`src/rtl/ps2_host_tx_if.sv`:
```
// ----------------------------------------------------------------------------
// ps2_host_tx_if
// Bundles the PS/2 line sense/drive signals and the command-send handshake
// of the PS/2 host transmitter.
//   ps_c_in, ps_d_in : sensed PS/2 clock / data lines
//   wr_ps2, din      : one-cycle send request and the command byte
//   ps_c_oe, ps_d_oe : open-drain pull-low enables for clock / data
//   tx_idle          : transmitter idle (gates the keyboard receiver)
//   tx_done_tick     : one-cycle pulse, transfer acknowledged by device
//   tx_err_tick      : one-cycle pulse, missing ACK or watchdog timeout
// master = the side that owns the bus lines and issues commands,
// slave  = the transmitter itself.
// ----------------------------------------------------------------------------
interface ps2_host_tx_if;
    logic       ps_c_in;
    logic       ps_d_in;
    logic       wr_ps2;
    logic [7:0] din;
    logic       ps_c_oe;
    logic       ps_d_oe;
    logic       tx_idle;
    logic       tx_done_tick;
    logic       tx_err_tick;

    modport master (
        output ps_c_in, ps_d_in, wr_ps2, din,
        input  ps_c_oe, ps_d_oe, tx_idle, tx_done_tick, tx_err_tick
    );

    modport slave (
        input  ps_c_in, ps_d_in, wr_ps2, din,
        output ps_c_oe, ps_d_oe, tx_idle, tx_done_tick, tx_err_tick
    );
endinterface

```
`src/rtl/ps2_host_tx.sv`:
```
// ----------------------------------------------------------------------------
// ps2_host_tx
// PS/2 host-to-device command transmitter. Inhibits the clock for
// RTS_CYCLES, issues the start bit, shifts out 8 data bits LSB first plus
// odd parity on device clock falling edges, releases for the stop bit,
// samples the device ACK and waits for the bus to be released.
// A watchdog aborts the transfer if the device stalls.
// Ports:
//   clk   : system clock, rising edge
//   reset : synchronous, active-high
//   bus   : ps2_host_tx_if.slave (line sense/drive, send handshake, status)
// ----------------------------------------------------------------------------
module ps2_host_tx #(
    parameter int RTS_CYCLES     = 5000,       // clock inhibit length, must exceed the filter depth
    parameter int TIMEOUT_CYCLES = 1_000_000   // watchdog limit from START onward
) (
    input  logic         clk,
    input  logic         reset,
    ps2_host_tx_if.slave bus
);

    localparam int RTS_W = $clog2(RTS_CYCLES + 1);
    localparam int WD_W  = $clog2(TIMEOUT_CYCLES + 1);

    typedef enum logic [2:0] {
        S_IDLE, S_RTS, S_START, S_DATA, S_STOP, S_ACK, S_WAIT_REL
    } state_t;

    state_t           r_state, w_state_next;
    logic [7:0]       r_filter;
    logic [7:0]       w_filter_next;
    logic             r_fclk, w_fclk_next;
    logic             w_fall;
    logic             w_timeout;
    logic [RTS_W-1:0] r_rts_cnt, w_rts_cnt_next;
    logic [WD_W-1:0]  r_wdog, w_wdog_next;
    logic [3:0]       r_idx, w_idx_next;
    logic [8:0]       r_shreg, w_shreg_next;
    logic             r_done_tick, w_done_tick_next;
    logic             r_err_tick, w_err_tick_next;

    // Clock deglitch shift filter: newest sample enters at the top.
    assign w_filter_next[7] = bus.ps_c_in;
    for (genvar gi = 0; gi < 7; gi++) begin : g_filter
        assign w_filter_next[gi] = r_filter[gi+1];
    end

    // Filtered clock only changes once every stage agrees.
    assign w_fclk_next = (&w_filter_next) ? 1'b1 :
                         (~|w_filter_next) ? 1'b0 : r_fclk;
    assign w_fall      = r_fclk & ~w_fclk_next;
    assign w_timeout   = (r_wdog == WD_W'(TIMEOUT_CYCLES - 1));

    // State and datapath registers
    always_ff @(posedge clk) begin
        if (reset) begin
            r_state     <= S_IDLE;
            r_filter    <= '1;
            r_fclk      <= 1'b1;
            r_rts_cnt   <= '0;
            r_wdog      <= '0;
            r_idx       <= '0;
            r_shreg     <= '0;
            r_done_tick <= 1'b0;
            r_err_tick  <= 1'b0;
        end else begin
            r_state     <= w_state_next;
            r_filter    <= w_filter_next;
            r_fclk      <= w_fclk_next;
            r_rts_cnt   <= w_rts_cnt_next;
            r_wdog      <= w_wdog_next;
            r_idx       <= w_idx_next;
            r_shreg     <= w_shreg_next;
            r_done_tick <= w_done_tick_next;
            r_err_tick  <= w_err_tick_next;
        end
    end

    // Next-state logic
    always_comb begin
        w_state_next     = r_state;
        w_rts_cnt_next   = r_rts_cnt;
        w_wdog_next      = '0;
        w_idx_next       = r_idx;
        w_shreg_next     = r_shreg;
        w_done_tick_next = 1'b0;
        w_err_tick_next  = 1'b0;
        case (r_state)
            S_IDLE: begin
                if (bus.wr_ps2) begin
                    // ~^ gives 1 when din has an even count of ones -> odd total
                    w_shreg_next   = {~^bus.din, bus.din};
                    w_rts_cnt_next = '0;
                    w_idx_next     = '0;
                    w_state_next   = S_RTS;
                end
            end
            S_RTS: begin
                if (r_rts_cnt == RTS_W'(RTS_CYCLES - 1)) begin
                    w_state_next = S_START;
                end else begin
                    w_rts_cnt_next = r_rts_cnt + RTS_W'(1);
                end
            end
            default: begin
                // START..WAIT_REL are all under the watchdog
                w_wdog_next = r_wdog + WD_W'(1);
                if (w_timeout) begin
                    // timeout wins over a fall in the same cycle
                    w_wdog_next     = '0;
                    w_err_tick_next = 1'b1;
                    w_state_next    = S_IDLE;
                end else begin
                    case (r_state)
                        S_START: begin
                            if (w_fall) begin
                                w_idx_next   = '0;
                                w_state_next = S_DATA;
                            end
                        end
                        S_DATA: begin
                            if (w_fall) begin
                                w_shreg_next = {1'b0, r_shreg[8:1]};
                                w_idx_next   = r_idx + 4'd1;
                                if (r_idx == 4'd8) begin
                                    w_state_next = S_STOP;
                                end
                            end
                        end
                        S_STOP: begin
                            if (w_fall) begin
                                w_state_next = S_ACK;
                            end
                        end
                        S_ACK: begin
                            if (w_fall) begin
                                if (!bus.ps_d_in) begin
                                    w_state_next = S_WAIT_REL;
                                end else begin
                                    w_err_tick_next = 1'b1;
                                    w_state_next    = S_IDLE;
                                end
                            end
                        end
                        S_WAIT_REL: begin
                            if (r_fclk && bus.ps_d_in) begin
                                w_done_tick_next = 1'b1;
                                w_state_next     = S_IDLE;
                            end
                        end
                        default: ;
                    endcase
                end
            end
        endcase
    end

    // Line drive and status outputs
    always_comb begin
        bus.ps_c_oe = 1'b0;
        bus.ps_d_oe = 1'b0;
        bus.tx_idle = 1'b0;
        case (r_state)
            S_IDLE:  bus.tx_idle = 1'b1;
            S_RTS:   bus.ps_c_oe = 1'b1;
            S_START: bus.ps_d_oe = 1'b1;           // start bit 0
            S_DATA:  bus.ps_d_oe = ~r_shreg[0];    // pull low for a 0 bit
            default: ;
        endcase
    end

    assign bus.tx_done_tick = r_done_tick;
    assign bus.tx_err_tick  = r_err_tick;

endmodule

```
`src/flat_wrapper.sv`:
```
// flat-port wrapper written by rule: the top's interface ports become plain ports
module ps2_host_tx_flat 
#(
    parameter int RTS_CYCLES     = 5000,                                                            
    parameter int TIMEOUT_CYCLES = 1_000_000                                      
)
  (clk, reset, bus_ps_c_in, bus_ps_d_in, bus_wr_ps2, bus_din, bus_ps_c_oe, bus_ps_d_oe, bus_tx_idle, bus_tx_done_tick, bus_tx_err_tick);
  ps2_host_tx_if bus_i ();
  input  logic clk;
  input  logic reset;
  input wire logic [$bits(bus_i.ps_c_in)-1:0] bus_ps_c_in;
  input wire logic [$bits(bus_i.ps_d_in)-1:0] bus_ps_d_in;
  input wire logic [$bits(bus_i.wr_ps2)-1:0] bus_wr_ps2;
  input wire logic [$bits(bus_i.din)-1:0] bus_din;
  output wire logic [$bits(bus_i.ps_c_oe)-1:0] bus_ps_c_oe;
  output wire logic [$bits(bus_i.ps_d_oe)-1:0] bus_ps_d_oe;
  output wire logic [$bits(bus_i.tx_idle)-1:0] bus_tx_idle;
  output wire logic [$bits(bus_i.tx_done_tick)-1:0] bus_tx_done_tick;
  output wire logic [$bits(bus_i.tx_err_tick)-1:0] bus_tx_err_tick;
  assign bus_i.ps_c_in = bus_ps_c_in;
  assign bus_i.ps_d_in = bus_ps_d_in;
  assign bus_i.wr_ps2 = bus_wr_ps2;
  assign bus_i.din = bus_din;
  assign bus_ps_c_oe = bus_i.ps_c_oe;
  assign bus_ps_d_oe = bus_i.ps_d_oe;
  assign bus_tx_idle = bus_i.tx_idle;
  assign bus_tx_done_tick = bus_i.tx_done_tick;
  assign bus_tx_err_tick = bus_i.tx_err_tick;
  ps2_host_tx #(.RTS_CYCLES(RTS_CYCLES), .TIMEOUT_CYCLES(TIMEOUT_CYCLES)) u_core (.clk(clk), .reset(reset), .bus(bus_i));
endmodule
```
`config.mk`:
```
export PLATFORM = ihp-sg13g2
export DESIGN_NAME = ps2_host_tx_flat
export DESIGN_NICKNAME = d
export VERILOG_FILES = /design/src/rtl/ps2_host_tx_if.sv /design/src/rtl/ps2_host_tx.sv /design/src/flat_wrapper.sv
export SDC_FILE = /design/constraint.sdc
export NUM_CORES = 1
export LEC_CHECK = 0
export ABC_CLOCK_PERIOD_IN_PS = 1200
export BUFFER_PORTS_ARGS = -buffer_cell sg13g2_buf_2
export CAP_MARGIN = 30
export CORE_AREA = 25 25 155 158
export CTS_CLUSTER_DIAMETER = 50
export DETAILED_ROUTE_END_ITERATION = 12
export DIE_AREA = 0 0 180 183
export PLACE_DENSITY = 0.56
export SLEW_MARGIN = 10
export SYNTH_ARGS = -nofsm -noshare
export SYNTH_HDL_FRONTEND = slang
export SYNTH_SLANG_ARGS = --single-unit
```
`constraint.sdc`:
```
create_clock -name clk -period 1.2 [get_ports clk]
set_input_delay 0.06 -clock clk [delete_from_list [all_inputs] [get_ports clk]]
set_output_delay 0.06 -clock clk [all_outputs]
set_load 0.1 [all_outputs]
```
`ihp-sg13g2_excerpts/config.mk`:
```
# Excerpt of ihp-sg13g2/config.mk
# A value set with ?= is a default, which the design's own settings replace.
export DONT_USE_CELLS += \
sg13g2_lgcp_1 \
sg13g2_sighold \
sg13g2_slgcp_1 \
sg13g2_dfrbp_2
export MIN_ROUTING_LAYER    ?= Metal2
export MAX_ROUTING_LAYER    ?= Metal5
```
`ihp-sg13g2_excerpts/tech.lef`:
```
# Excerpt of ihp-sg13g2/lef/sg13g2_tech.lef
LAYER Metal1
  TYPE ROUTING ;
  DIRECTION HORIZONTAL ;
  PITCH 0.42 ;
  WIDTH 0.16 ;
END Metal1
LAYER Metal2
  TYPE ROUTING ;
  DIRECTION VERTICAL ;
  PITCH 0.48 ;
  WIDTH 0.20 ;
END Metal2
LAYER Metal3
  TYPE ROUTING ;
  DIRECTION HORIZONTAL ;
  PITCH 0.42 ;
  WIDTH 0.20 ;
END Metal3
LAYER Metal4
  TYPE ROUTING ;
  DIRECTION VERTICAL ;
  PITCH 0.48 ;
  WIDTH 0.20 ;
END Metal4
LAYER Metal5
  TYPE ROUTING ;
  DIRECTION HORIZONTAL ;
  PITCH 0.42 ;
  WIDTH 0.20 ;
END Metal5
# Excerpt of ihp-sg13g2/lef/sg13g2_stdcell.lef
SITE CoreSite
  CLASS CORE ;
  SIZE 0.48 BY 3.78 ;
END CoreSite
```
`ihp-sg13g2_excerpts/setRC.tcl`:
```
# Excerpt of ihp-sg13g2/setRC.tcl
# kohm/um and pF/um, for estimates until the routed wires are extracted.
set_layer_rc -layer Metal2 -resistance 2.53519E-03 -capacitance 1.69121E-04
set_layer_rc -layer Metal3 -resistance 1.54329E-03 -capacitance 1.82832E-04
set_layer_rc -layer Metal4 -resistance 6.31424E-04 -capacitance 1.66454E-04
set_layer_rc -layer Metal5 -resistance 6.84051E-04 -capacitance 8.57431E-05
set_wire_rc -signal -resistance 2.07259E-03 -capacitance 1.73072E-04
set_wire_rc -clock -resistance 2.48603E-03 -capacitance 1.44812E-04
```
`ihp-sg13g2_excerpts/cells.lib`:
```
/* Parts of the Liberty data used for synthesis and timing (excerpt, values as in the source). It
   holds, for a selection of cell families, the type with the most instances after synthesis of run
   1. It also covers part of the worst setup path after synthesis of run 1. Some of that path's arcs
   have their delay table, with only the index points near the path's slews and loads. Where several
   tables fit an arc's edges, the slowest sets its delay; tables that set no delay on this path are
   left out. The other tables are samples, cut to their first index points. Everything else is left
   out. */
/* ihp-sg13g2/lib/sg13g2_stdcell_typ_1p20V_25C.lib */
library (sg13g2_stdcell_typ_1p20V_25C) {
  delay_model : table_lookup;
  capacitive_load_unit (1,pf);
  leakage_power_unit : "1pW";
  time_unit : "1ns";
  voltage_unit : "1V";
  nom_temperature : 25;
  nom_voltage : 1.2;
  operating_conditions (sg13g2_stdcell_typ_1p20V_25C) {
    process : 1;
    temperature : 25;
    voltage : 1.2;
  }
  power_lut_template (POWER_7x7ds1) {
    variable_1 : input_transition_time;
    variable_2 : total_output_net_capacitance;
  }
  lu_table_template (TIMING_DELAY_7x7ds1) {
    variable_1 : input_net_transition;
    variable_2 : total_output_net_capacitance;
  }
  power_lut_template (passive_POWER_7x1ds1) {
    variable_1 : input_transition_time;
  }
  cell (sg13g2_a21oi_1) {
    area : 9.072;
    cell_leakage_power : 114.477;
    pin (Y) {
      direction : "output";
      function : "!((A1*A2)+B1)";
      max_capacitance : 0.3;
      internal_power () {
        related_pin : "B1";
        rise_power (POWER_7x7ds1) {
          index_1 ("0.0186, 0.0966, 0.174");
          index_2 ("0.001, 0.0234, 0.039");
          values ( \
            "0.00220478, 0.00264468, 0.0026041", \
            "0.00214634, 0.00240001, 0.00244723", \
            "0.00229774, 0.00232475, 0.00238325" \
          );
        }
      }
    }
    pin (A1) {
      direction : "input";
      capacitance : 0.00301392;
      rise_capacitance : 0.00298592;
      fall_capacitance : 0.00304192;
    }
    pin (A2) {
      direction : "input";
      capacitance : 0.00304949;
      rise_capacitance : 0.00309582;
      fall_capacitance : 0.00300316;
    }
    pin (B1) {
      direction : "input";
      capacitance : 0.00287829;
      rise_capacitance : 0.0029488;
      fall_capacitance : 0.00280779;
    }
  }
  cell (sg13g2_a221oi_1) {
    area : 14.5152;
    pin (Y) {
      direction : "output";
      function : "!((A1*A2)+(B1*B2)+C1)";
      max_capacitance : 0.3;
      timing () {
        related_pin : "A2";
        timing_sense : negative_unate;
        timing_type : combinational;
        when : "(A1 * !B1 * !B2 * !C1)";
        cell_fall (TIMING_DELAY_7x7ds1) {
          index_1 ("0.3294, 0.6408");
          index_2 ("0.001, 0.0234");
          values ( \
            "0.147756, 0.282244", \
            "0.198737, 0.371859" \
          );
        }
      }
    }
    pin (A1) {
      direction : "input";
      capacitance : 0.00296655;
      rise_capacitance : 0.00294125;
      fall_capacitance : 0.00299185;
    }
    pin (A2) {
      direction : "input";
      capacitance : 0.00300247;
      rise_capacitance : 0.00305076;
      fall_capacitance : 0.00295419;
    }
    pin (B1) {
      direction : "input";
      capacitance : 0.00292453;
      rise_capacitance : 0.00291621;
      fall_capacitance : 0.00293285;
    }
    pin (B2) {
      direction : "input";
      capacitance : 0.00302059;
      rise_capacitance : 0.00308525;
      fall_capacitance : 0.00295594;
    }
    pin (C1) {
      direction : "input";
      capacitance : 0.0028559;
      rise_capacitance : 0.00293337;
      fall_capacitance : 0.00277843;
    }
  }
  cell (sg13g2_buf_1) {
    area : 7.2576;
    pin (X) {
      direction : "output";
      function : "A";
      max_capacitance : 0.3;
      timing () {
        related_pin : "A";
        timing_sense : positive_unate;
        timing_type : combinational;
        cell_rise (TIMING_DELAY_7x7ds1) {
          index_1 ("0.0186, 0.0966, 0.174");
          index_2 ("0.001, 0.0234, 0.039, 0.0648, 0.108, 0.18, 0.3");
          values ( \
            "0.0497009, 0.115315, 0.158891, 0.230819, 0.350969, 0.551218, 0.884669", \
            "0.0829743, 0.149228, 0.192875, 0.26469, 0.385024, 0.585176, 0.91895", \
            "0.103788, 0.170779, 0.214343, 0.286279, 0.406452, 0.606907, 0.940268" \
          );
        }
      }
    }
    pin (A) {
      direction : "input";
      capacitance : 0.00226339;
      rise_capacitance : 0.00229273;
      fall_capacitance : 0.00223405;
    }
  }
  cell (sg13g2_dfrbpq_1) {
    area : 48.9888;
    cell_leakage_power : 510.516;
    pin (Q) {
      direction : "output";
      function : "IQ";
      max_capacitance : 0.3;
      timing () {
        related_pin : "CLK";
        timing_sense : non_unate;
        timing_type : rising_edge;
        cell_fall (TIMING_DELAY_7x7ds1) {
          index_1 ("0.0186, 0.0966");
          index_2 ("0.0234, 0.039");
          values ( \
            "0.209118, 0.243731", \
            "0.246853, 0.281603" \
          );
        }
      }
    }
    pin (CLK) {
      direction : "input";
      capacitance : 0.00276968;
      rise_capacitance : 0.00296935;
      fall_capacitance : 0.00253673;
      internal_power () {
        rise_power (passive_POWER_7x1ds1) {
          index_1 ("0.0186, 0.0966, 0.174");
          values ( \
            "0.0110468, 0.0106605, 0.0106869" \
          );
        }
      }
    }
    pin (D) {
      direction : "input";
      capacitance : 0.00141962;
      rise_capacitance : 0.00140953;
      fall_capacitance : 0.00142972;
    }
    pin (RESET_B) {
      direction : "input";
      capacitance : 0.00508666;
      rise_capacitance : 0.00509659;
      fall_capacitance : 0.00507838;
    }
    ff (IQ,IQN) {
      clear : "RESET_B'";
      clocked_on : "CLK";
      next_state : "D";
    }
  }
  cell (sg13g2_inv_1) {
    area : 5.4432;
    pin (Y) {
      direction : "output";
      function : "!(A)";
      max_capacitance : 0.3;
      timing () {
        related_pin : "A";
        timing_sense : negative_unate;
        timing_type : combinational;
        cell_rise (TIMING_DELAY_7x7ds1) {
          index_1 ("0.0186, 0.0966, 0.174");
          index_2 ("0.001, 0.0234");
          values ( \
            "0.0205647, 0.0848969", \
            "0.0398334, 0.127379", \
            "0.0494593, 0.16103" \
          );
        }
      }
    }
    pin (A) {
      direction : "input";
      capacitance : 0.00286745;
      rise_capacitance : 0.0029192;
      fall_capacitance : 0.00281571;
    }
  }
  cell (sg13g2_nand2b_1) {
    area : 9.072;
    pin (Y) {
      direction : "output";
      function : "!(!A_N*B)";
      max_capacitance : 0.3;
      timing () {
        related_pin : "B";
        timing_sense : negative_unate;
        timing_type : combinational;
        cell_fall (TIMING_DELAY_7x7ds1) {
          index_1 ("0.0966, 0.174, 0.3294, 0.6408");
          index_2 ("0.001, 0.0234");
          values ( \
            "0.0611691, 0.167966", \
            "0.0754259, 0.198831", \
            "0.0940075, 0.24977", \
            "0.118875, 0.329258" \
          );
        }
      }
    }
    pin (A_N) {
      direction : "input";
      capacitance : 0.00224218;
      rise_capacitance : 0.0022721;
      fall_capacitance : 0.00221226;
    }
    pin (B) {
      direction : "input";
      capacitance : 0.00302537;
      rise_capacitance : 0.00314371;
      fall_capacitance : 0.00290704;
    }
  }
  cell (sg13g2_nor2_1) {
    area : 7.2576;
    cell_leakage_power : 82.9235;
    pin (Y) {
      direction : "output";
      function : "!(A+B)";
      max_capacitance : 0.3;
    }
    pin (A) {
      direction : "input";
      capacitance : 0.00304068;
      rise_capacitance : 0.00301218;
      fall_capacitance : 0.00306918;
    }
    pin (B) {
      direction : "input";
      capacitance : 0.00291906;
      rise_capacitance : 0.00299277;
      fall_capacitance : 0.00284534;
    }
  }
  cell (sg13g2_nor3_1) {
    area : 9.072;
    pin (Y) {
      direction : "output";
      function : "!(A+B+C)";
      max_capacitance : 0.3;
      timing () {
        related_pin : "C";
        timing_sense : negative_unate;
        timing_type : combinational;
        cell_rise (TIMING_DELAY_7x7ds1) {
          index_1 ("0.0186, 0.0966, 0.174, 0.3294");
          index_2 ("0.001, 0.0234");
          values ( \
            "0.05497, 0.255903", \
            "0.079928, 0.28532", \
            "0.0963977, 0.315647", \
            "0.11943, 0.375461" \
          );
        }
      }
    }
    pin (A) {
      direction : "input";
      capacitance : 0.00301098;
      rise_capacitance : 0.00297013;
      fall_capacitance : 0.00305182;
    }
    pin (B) {
      direction : "input";
      capacitance : 0.00302226;
      rise_capacitance : 0.00301265;
      fall_capacitance : 0.00303188;
    }
    pin (C) {
      direction : "input";
      capacitance : 0.00289876;
      rise_capacitance : 0.00297618;
      fall_capacitance : 0.00282134;
    }
  }
}
```
Use of the excerpt's cells after synthesis of run 1:

Cells by type
* dfrbpq_1: count 59, total area 2890.3 sq um
* nor2_1: count 32, total area 232.2 sq um
* a21oi_1: count 29, total area 263.1 sq um
* nor3_1: count 26, total area 235.9 sq um
* buf_1: count 13, total area 94.3 sq um
* a221oi_1: count 10, total area 145.2 sq um
* inv_1: count 10, total area 54.4 sq um
* nand2b_1: count 9, total area 81.6 sq um
* types not in the excerpt (26): count 168, total area 1787.1 sq um
* total: count 356, total area 5784.2 sq um

Slew, load and delay along the worst setup path after synthesis of run 1:

No wires, ideal clock.

* path type: register to register
* clock arrival at the launching flip-flop: 0.0000 ns

Arcs
* dfrbpq_1: arc CLK -> Q, edge in and out rise -> fall, input transition 0.0000 ns, fanout 9, output load 0.0246 pF, arc delay 0.2029 ns
* nor2_1: arc A -> Y, edge in and out fall -> rise, input transition 0.0824 ns, fanout 6, output load 0.0210 pF, arc delay 0.1836 ns
* nand2b_1: arc B -> Y, edge in and out rise -> fall, input transition 0.1909 ns, fanout 2, output load 0.0054 pF, arc delay 0.1021 ns
* inv_1: arc A -> Y, edge in and out fall -> rise, input transition 0.0644 ns, fanout 2, output load 0.0054 pF, arc delay 0.0472 ns
* buf_1: arc A -> X, edge in and out rise -> rise, input transition 0.0389 ns, fanout 10, output load 0.0290 pF, arc delay 0.1398 ns
* buf_1: arc A -> X, edge in and out rise -> rise, input transition 0.1263 ns, fanout 10, output load 0.1274 pF, arc delay 0.4472 ns
* a221oi_1: arc A2 -> Y, edge in and out rise -> fall, input transition 0.5236 ns, fanout 1, output load 0.0028 pF, arc delay 0.1924 ns
* nor3_1: arc C -> Y, edge in and out fall -> rise, input transition 0.1318 ns, fanout 1, output load 0.0014 pF, arc delay 0.0913 ns

* arrival time: 1.4066 ns
* data required time: 1.0659 ns
* setup slack: -0.3407 ns

==> out/qor.csv, run 1 <==
metric,value,unit
min_path_type,in2reg,
drv_fanout,1,
synth_compound_area_share,10.6,%
cts-root-buf,buf_4,
final_core_util,49.1,%
routed_wl,10700,µm
synth.largest_area_cell,dfrbpq_1,
wl_per_cell,19.0,µm
synth.avg_cell_area,16.2,µm²
drv_slew,0,
skew,8.97,ps
first_pass_iters,4,
die_w,180,µm
grt_pass1_wl,17100,µm
required,1380,ps
wl_metal3,4390,µm
drive_gt1_share,21.2,%
die_h,183,µm
start_util,34.9,%
crit_arrival,1440,ps
synth_area,0.00578,mm²
core,0.0166,mm²
antenna_found_initial,0,
grt_max_degree,17,
synthXorXnorAreaFrac,6.52,%
powerDensity,843,mW/mm²
critPathLaunchType,flip-flop,
period_needed,1260,ps
setup_slack,-60.8,ps
ys_warn_count,1,
row_count,34,
antenna_cells,0,
tap_cells,0,
place.port_buffers,17,
slew_headroom,90.8,%
synth_seq_cells,59,
fin_crit_sh,105,%
drc,0,
synthSimpleGateAreaFrac,29.1,%
track_usage,4.44,%
viasPerCell,5.27,
synth_comb_area_leader,simple AND/OR/NAND/NOR gates,
die_area,0.0329,mm²
rsz0062_at_grt,true,
tns,-372,ps
gp_congestion,0.453,
clk_latency,330,ps
grt-ovfl-total,0,
muxShareOfSynthArea,0.314,%
critPathKind,reg2reg,
num-nets-final,565,
synthToLayoutAreaGrowth,40.8,%
synth_common_cells,"dfrbpq_1 (59), nor2_1 (32), a21oi_1 (29)",
ys_types,34,
synth.area.top_cells,"dfrbpq_1 (50%), a21oi_1 (4.5%), nor3_1 (4.1%)",
synth_top_flop_cell,dfrbpq_1,
syn_inst,356,
hold_violations,0,
vias,2979,
tightest_slew,231,ps
numClockSinks,59,
pin_count,18,
whs,11.5,ps
failed_checks,"fanout limit, setup timing",
dpl_worst_slack,-12.3,ps
path_max_fanout,7,
drv_cap,0,
wl_metal2,6200,µm
cts_tree,done,
status,finished with violations,
clock_path_buffers,2,
cts_buffers,17,
htree_levels,4,
path_clk_slew,30,ps
synth_most_common_cell,dfrbpq_1,
p_leak,570,nW
setup_viol,20,
max_freq,793,MHz
end_kind,flip-flop,
ys_seq_area_share,50.0,%
hpwl,7610,µm
grt_pass1_vias,2931,
ir_worst_vdd,17.1,mV
yosysTopAreaCellShare,50.0,%
ant_nets,0,
first_iter_violations,88,
metal4_length,126,µm
-- layout by cell type (no fill, tap or decap), drive strengths merged --
cell         count
or3              3
and2             8
buf            154
xor2            13
or2             10
tiehi           59
o21ai           19
mux2             1
nor3            27
xnor2           13
a21oi           29
inv             16
nand3b           7
nand4            7
nand2           26
a221oi          10
nor2b           15
nor2            33
and3             6
and4             2
a22oi            3
or4              5
nand3           16
dlygate4sd3      8
dfrbpq          59
nand2b           9
nor4             7
-- cell type report --
class,count,area [µm²]
inverter,11,78.0
sequential,59,2910
fill,976,8450
clock buffer,27,464
multi-input combinational,269,2920
tie,59,428
clock inverter,5,27.2
timing repair buffer,135,1330
-- logic make-up (layout without fill, tap and decap cells) --
group | Yosys count | after routing
and+or+nand+nor | 181 | 181
AOI/OAI and AO/OA | 61 | 61
DFF | 59 | 59
buffers and inverters | 27 | 178
xor gates and xnor gates | 26 | 26
other | 1 | 59
muxes | 1 | 1
-- worst max-delay path, stage by stage, from the launching register on --
cell and delay [ps]:
dfrbpq_2 190, nor4_2 210, nand3_1 170, buf_2 130
nor3_2 140, buf_8 130, nor3_1 40, nor3_1 100
-- registers in the layout (all words and copies together) (netlist names) --
signal                   count
u_core.r_state               3
u_core.r_filter              7
u_core.r_fclk                1
u_core.r_wdog               20
u_core.bus.tx_err_tick       1
u_core.r_rts_cnt            13
u_core.r_idx                 4
u_core.r_shreg               9
u_core.bus.tx_done_tick      1
-- what timing repair did --
item                                    in CTS  in global routing
endpoints found under the setup margin      18                 48
gates resized for setup                     21                 51
endpoints found under the hold margin        8                  0
hold buffers                                 8                  0
pin swaps                                   14                 47
setup buffers                               12                 23
-- stage by stage --
step	instance area [µm²]	std cells	power [mW]
3_5_place_dp	6930	495	4.62
6_report	8150	565	6.87
5_1_grt	8150	565	7.20
3_3_place_gp	6930	495	4.62
2_1_floorplan	6300	414	4.18
4_1_cts	7720	546	6.52
-- report_power, final --
group	internal [mW]	switching, mW
Sequential	2.88	0.0861
Combinational	1.02	1.17
Clock	1.11	0.602
-- routing by layer --
layer   share of wire, %  vias up  global-route usage (%)
Metal5                 0        -                       0
Metal4               1.2        0                  0.0271
Metal2                58     1283                    11.4
Metal3                41       47                    6.92
Metal1                 -     1649                       -
-- final timing paths --
kind,slack (ps),end,cells after the start,start
setup / recovery,-60,u_core.r_shreg[4],7,u_core.r_filter[2]
hold / removal,10,u_core.r_fclk,3,reset
setup reg to reg,-60,u_core.r_shreg[4],7,u_core.r_filter[2]
hold reg to reg,310,u_core.r_rts_cnt[9],2,u_core.r_rts_cnt[9]
(Power assumes the default switching activity.)
==> inputs of run 2 (changes only) <==
Settings changed: BUFFER_PORTS_ARGS -buffer_cell sg13g2_buf_2 to -buffer_cell sg13g2_buf_1, CORE_AREA 25 25 155 158 to 18 18 148 151, DIE_AREA 0 0 180 183 to 0 0 166 169, RECOVER_POWER from default to 25.
==> out/qor.csv, run 2 (same netlist as run 1, synthesis figures left out) <==
metric,value,unit,change
status,finished with violations,,
failed_checks,"fanout limit, setup timing",,
crit_arrival,1450,ps,about the same
place_inst,499,,+0.81%
place.port_buffers,17,,unchanged
reg.largest.list,"u_core.r_wdog: 20 flops, u_core.r_rts_cnt: 13 flops, u_core.r_shreg: 9 flops",,
tightest_slew,421,ps,+190 ps
hpwl,7700,µm,+1.1%
tap_cells,0,,unchanged
ff2ff_setup_slack,-40,ps,+20 ps
gp_congestion,0.453,,-0.11%
layout_common_cells,"buf_1 (106), tiehi (59), dfrbpq_1 (46), nor2_1 (28), buf_8 (27)",,
antenna_found_initial,0,,unchanged
slew_headroom,83.2,%,-7.6 points
antenna_cells,0,,unchanged
drv_cap,0,,unchanged
crit_family,simple AND/OR/NAND/NOR gates,,
wl_metal2,6480,µm,+4.5%
start_util,34.7,%,-0.13 points
largest_register_ffs,20,,unchanged
core,0.0167,mm²,+0.37%
numClockSinks,59,,unchanged
final_core_util,48.7,%,-0.37 points
path_max_fanout,8,,+1
path_clk_slew,30,ps,about the same
required,1400,ps,+20 ps
track_usage,5.56,%,+1.1 points
pin_count,18,,unchanged
grt_max_degree,17,,unchanged
grt_pass1_vias,3047,,+4.0%
row_count,34,,unchanged
final_common_cell,buf_1,,
crit_chain,nor4_2 -> buf_1 -> and3_1 -> nand3_1 -> buf_4 -> a221oi_1 -> nor3_1,,
metal4_length,263,µm,+110%
p_clk_share,25.3,%,+0.4 points
die_area,0.0281,mm²,-15%
drc,0,,unchanged
setup_viol,10,,-50%
ant_nets,0,,unchanged
clock_path_buffers,2,,unchanged
drv_slew,0,,unchanged
cp_slowest_stage_delay,190,ps,-20 ps
critPathKind,reg2reg,,
first_iter_violations,152,,+73%
final_cell_area,0.00812,mm²,-0.38%
skew,5.74,ps,-3.24 ps
synthToLayoutAreaGrowth,40.3,%,
wl_per_cell,19.5,µm,+3.0%
sw_frac_of_total,27.0,%,about the same
hold_violations,0,,unchanged
cp_slowest_cell,dfrbpq_2,,
dpl-instance-area,0.00699,mm²,+0.84%
end_kind,flip-flop,,
cts-root-buf,buf_4,,
setup_slack,-41.6,ps,+19.3 ps
grt-ovfl-total,0,,unchanged
p_leak,571,nW,+0.16%
die_h,169,µm,-7.7%
cp.buffers_inverters,2,,unchanged
htree_levels,4,,unchanged
drive_gt1_share,17.8,%,-3.4 points
viasPerCell,5.30,,+0.53%
tns,-178,ps,+194 ps
vias,3000,,+0.70%
num-nets-final,566,,+0.18%
ir_worst_vdd,9.37,mV,-45%
drv_fanout,1,,unchanged
die_w,166,µm,-7.8%
grt_pass1_wl,18000,µm,+4.9%
min_path_type,in2reg,,
largest_register,u_core.r_wdog,,
period_needed,1240,ps,-19.3 ps
cts_buffers,17,,unchanged
clk_latency,330,ps,about the same
cts_tree,done,,
power_switching,1.85,mW,-0.45%
fin_crit_sh,103,%,-1.6 points
p_comb_share,31.2,%,-0.7 points
fillers,1005,,+3.0%
first_pass_iters,4,,unchanged
max_freq,805,MHz,+1.6%
powerDensity,842,mW/mm²,-0.12%
layoutNonFillerInstCount,566,,+0.18%
wl_metal3,4320,µm,-1.7%
routed_wl,11100,µm,+3.2%
critPathLaunchType,flip-flop,,
rsz0062_at_grt,true,,
p_int,4.99,mW,-0.52%
seq_power_share,43.4,%,+0.2 points
-- run 2: changes by cell type in the layout (fill, tap and decap cells not counted), moves of 3 or more --
cell and change:
buf_1 +17, buf_2 -17, nor2_1 +6, nor2_2 -6
dfrbpq_1 -4, dfrbpq_2 +4, nor3_1 +3, nor3_2 -3
-- run 2: layer usage --
layer | GRT usage [%] | share of wire [%]
Metal2 | 15.0 | 59
Metal3 | 8.03 | 39
Metal5 | 0 | 0
Metal4 | 0.131 | 2.4
-- run 2: power by group through the flow --
stage | combinational [mW] | clock [mW] | sequential, mW
2_1_floorplan | 1.20 | 0 | 2.97
3_3_place_gp | 1.76 | 0 | 2.98
3_5_place_dp | 1.78 | 0 | 2.99
4_1_cts | 1.90 | 1.78 | 2.96
5_1_grt | 2.32 | 1.89 | 2.98
6_report | 2.13 | 1.73 | 2.97
-- run 2: cell type report --
| cell class | count | area (µm²) | share of cell area [%] |
|---|---|---|---|
| Timing Repair Buffer | 136 | 1340 | 16.5 |
| Tie cell | 59 | 428 | 5.28 |
| Sequential cell | 59 | 2910 | 35.9 |
| Multi-Input combinational cell | 269 | 2870 | 35.3 |
| Clock buffer | 27 | 464 | 5.72 |
| Clock inverter | 5 | 27.2 | 0.335 |
| Inverter | 11 | 74.4 | 0.917 |
-- run 2: repair_timing --
item	4_1_cts	5_1_grt
endpoints found under the setup margin	30	50
endpoints found under the hold margin	7	1
gates resized for setup	17	43
pin swaps	21	42
hold buffers	7	1
setup buffers	15	14
-- run 2: worst paths after layout --
path	startpoint	endpoint	depth (start not counted)
min	bus_din[1]	u_core.r_shreg[1]	3
min reg2reg	u_core.r_shreg[8]	u_core.r_shreg[8]	2
max	u_core.r_filter[3]	u_core.r_shreg[2]	7
max reg2reg	u_core.r_filter[3]	u_core.r_shreg[2]	7
-- run 2: through the flow --
stage | worst slack [ps] | hold slack (ps) | total power, mW
2_1_floorplan | -40.4 | 169 | 4.18
3_3_place_gp | -48.0 | 293 | 4.74
3_5_place_dp | -81.8 | 306 | 4.76
4_1_cts | -37.5 | 1.18 | 6.65
5_1_grt | -116 | 28.4 | 7.18
6_report | -41.6 | 21.9 | 6.83
-- run 2: worst min-delay path, delay by kind of cell --
kind | cells | cell delay, ps
AO/OA/AOI/OAI | 1 | 130
buffers and inverters | 1 | 80
AND/OR/NAND/NOR | 1 | 50
==> inputs of run 3 (changes only) <==
Settings changed: ABC_CLOCK_PERIOD_IN_PS 1200 to 1600, PLACE_DENSITY 0.56 to 0.54.
Clock period 1.2 ns to 1.6 ns, I/O delays scaled along.
==> out/qor.csv, run 3 (same netlist as run 1, synthesis figures left out) <==
metric,value,unit,change
ant_nets,0,,unchanged
powerDensity,643,mW/mm²,-24%
clk_latency,330,ps,about the same
grt_pass1_wl,16400,µm,-8.9%
ir_worst_vdd,12.6,mV,+35%
core,0.0167,mm²,unchanged
cts_setup_buffers,0,,-15
grt-ovfl-total,0,,unchanged
routed_wl,9650,µm,-13%
cts_tree,done,,
place_inst,443,,-11%
slew_headroom,83.2,%,about the same
tap_cells,0,,unchanged
failed_checks,fanout limit,,
skew,2.74,ps,-2.99 ps
cp_slowest_cell,dfrbpq_1,,
crit_chain,and4_2 -> and2_1 -> nand3_1 -> nand3_1 -> buf_1 -> a221oi_1 -> nor3_1,,
power_switching,1.21,mW,-35%
layout_common_cells,"dfrbpq_1 (59), tiehi (59), buf_1 (39), nor2_1 (32), a21oi_1 (29)",,
antenna_cells,0,,unchanged
drive_gt1_share,6.78,%,-11 points
crit_arrival,1630,ps,+180 ps
status,finished with violations,,
drc,0,,unchanged
layoutNonFillerInstCount,472,,-17%
period_needed,1440,ps,+203 ps
critPathKind,reg2reg,,
drv_fanout,1,,unchanged
p_int,3.28,mW,-34%
hold_violations,0,,unchanged
antenna_found_initial,0,,unchanged
min_path_type,in2reg,,
required,1790,ps,+390 ps
path_clk_slew,30,ps,about the same
clock_path_buffers,2,,unchanged
vias,2693,,-10%
whs,25.6,ps,+3.64 ps
sw_frac_of_total,26.9,%,-0.16 points
cts_buffers,17,,unchanged
reg.largest.list,"u_core.r_wdog: 20 flops, u_core.r_rts_cnt: 13 flops, u_core.r_shreg: 9 flops",,
cpMostUsedCell,nand3_1,,
row_count,34,,unchanged
p_comb_share,24.2,%,-7.0 points
max_freq,692,MHz,-14%
critPathLaunchType,flip-flop,,
crit_family,simple AND/OR/NAND/NOR gates,,
track_usage,5.06,%,-0.49 points
p_leak,631,nW,+11%
viasPerCell,5.71,,+7.6%
end_kind,flip-flop,,
cp.buffers_inverters,1,,-1
die_w,166,µm,unchanged
die_area,0.0281,mm²,unchanged
path_max_fanout,8,,unchanged
numClockSinks,59,,unchanged
wl_per_cell,20.4,µm,+4.7%
tns,0,ps,+178 ps
num-nets-final,482,,-15%
p_clk_share,26.3,%,+1.0 points
first_iter_violations,108,,-29%
htree_levels,4,,unchanged
start_util,34.7,%,unchanged
first_pass_iters,4,,unchanged
seq_power_share,49.5,%,+6.1 points
fin_crit_sh,90.3,%,-13 points
largest_register,u_core.r_wdog,,
cts-root-buf,buf_4,,
tightest_slew,420,ps,-1.04 ps
synthToLayoutAreaGrowth,20.6,%,
ff2ff_setup_slack,160,ps,+200 ps
largest_register_ffs,20,,unchanged
cp_slowest_stage_delay,220,ps,+30 ps
rsz0062_at_grt,false,,
grt_max_degree,17,,unchanged
place.port_buffers,17,,unchanged
pin_count,18,,unchanged
setup_viol,0,,-10
drv_slew,0,,unchanged
grt_pass1_vias,2754,,-9.6%
die_h,169,µm,unchanged
final_core_util,41.9,%,-6.8 points
drv_cap,0,,unchanged
gp_congestion,0.451,,-0.35%
hpwl,7110,µm,-7.7%
[run 3: worst paths after layout]
check | from | endpoint | cells past startpoint
setup reg to reg | u_core.r_wdog[0] | u_core.r_shreg[4] | 7
hold reg to reg | u_core.r_shreg[8] | u_core.r_shreg[8] | 2
setup / recovery | u_core.r_wdog[0] | u_core.r_shreg[4] | 7
hold / removal | bus_din[7] | u_core.r_shreg[7] | 3
[run 3: repair_timing]
item                                    CTS  global route
endpoints found under the hold margin     7             0
resized for setup                         0             3
endpoints found under the setup margin    0            10
hold buffers                              7             0
[run 3: power groups by stage]
stage	combinational, mW	sequential (mW)	clock (mW)
detailed placement	1.08	2.24	0
CTS	1.10	2.22	1.22
global route	1.21	2.23	1.29
floorplan	0.837	2.22	0
global placement	1.07	2.24	0
finish	1.09	2.22	1.18
[run 3: routing by layer]
layer	up-vias	routed length, µm	GRT usage [%]
Metal1	1467	-	-
Metal2	1176	5330	13.4
Metal3	50	4040	7.60
Metal4	0	286	0
Metal5	-	0	0
[run 3: cell type report]
| class | instances | area, µm² |
|---|---|---|
| clock buffer | 17 | 392 |
| clock inverter | 5 | 27.2 |
| fill | 1040 | 9680 |
| inverter | 11 | 61.7 |
| multi-input combinational | 269 | 2730 |
| sequential | 59 | 2890 |
| tie | 59 | 428 |
| timing repair buffer | 52 | 452 |
[run 3: worst reg2reg max path, stage by stage (launching register included)]
cell	delay [ps]
dfrbpq_1	220
and4_2	220
and2_1	160
nand3_1	170
nand3_1	110
buf_1	200
a221oi_1	120
nor3_1	110
[run 3: stage by stage]
step	worst slack, ps	area, µm²	power (mW)
after global placement	144	6410	3.31
after floorplan	59.3	6210	3.06
final	155	6980	4.49
after detailed placement	81.8	6410	3.32
after global routing	10.1	6980	4.73
after CTS	20.0	6940	4.53
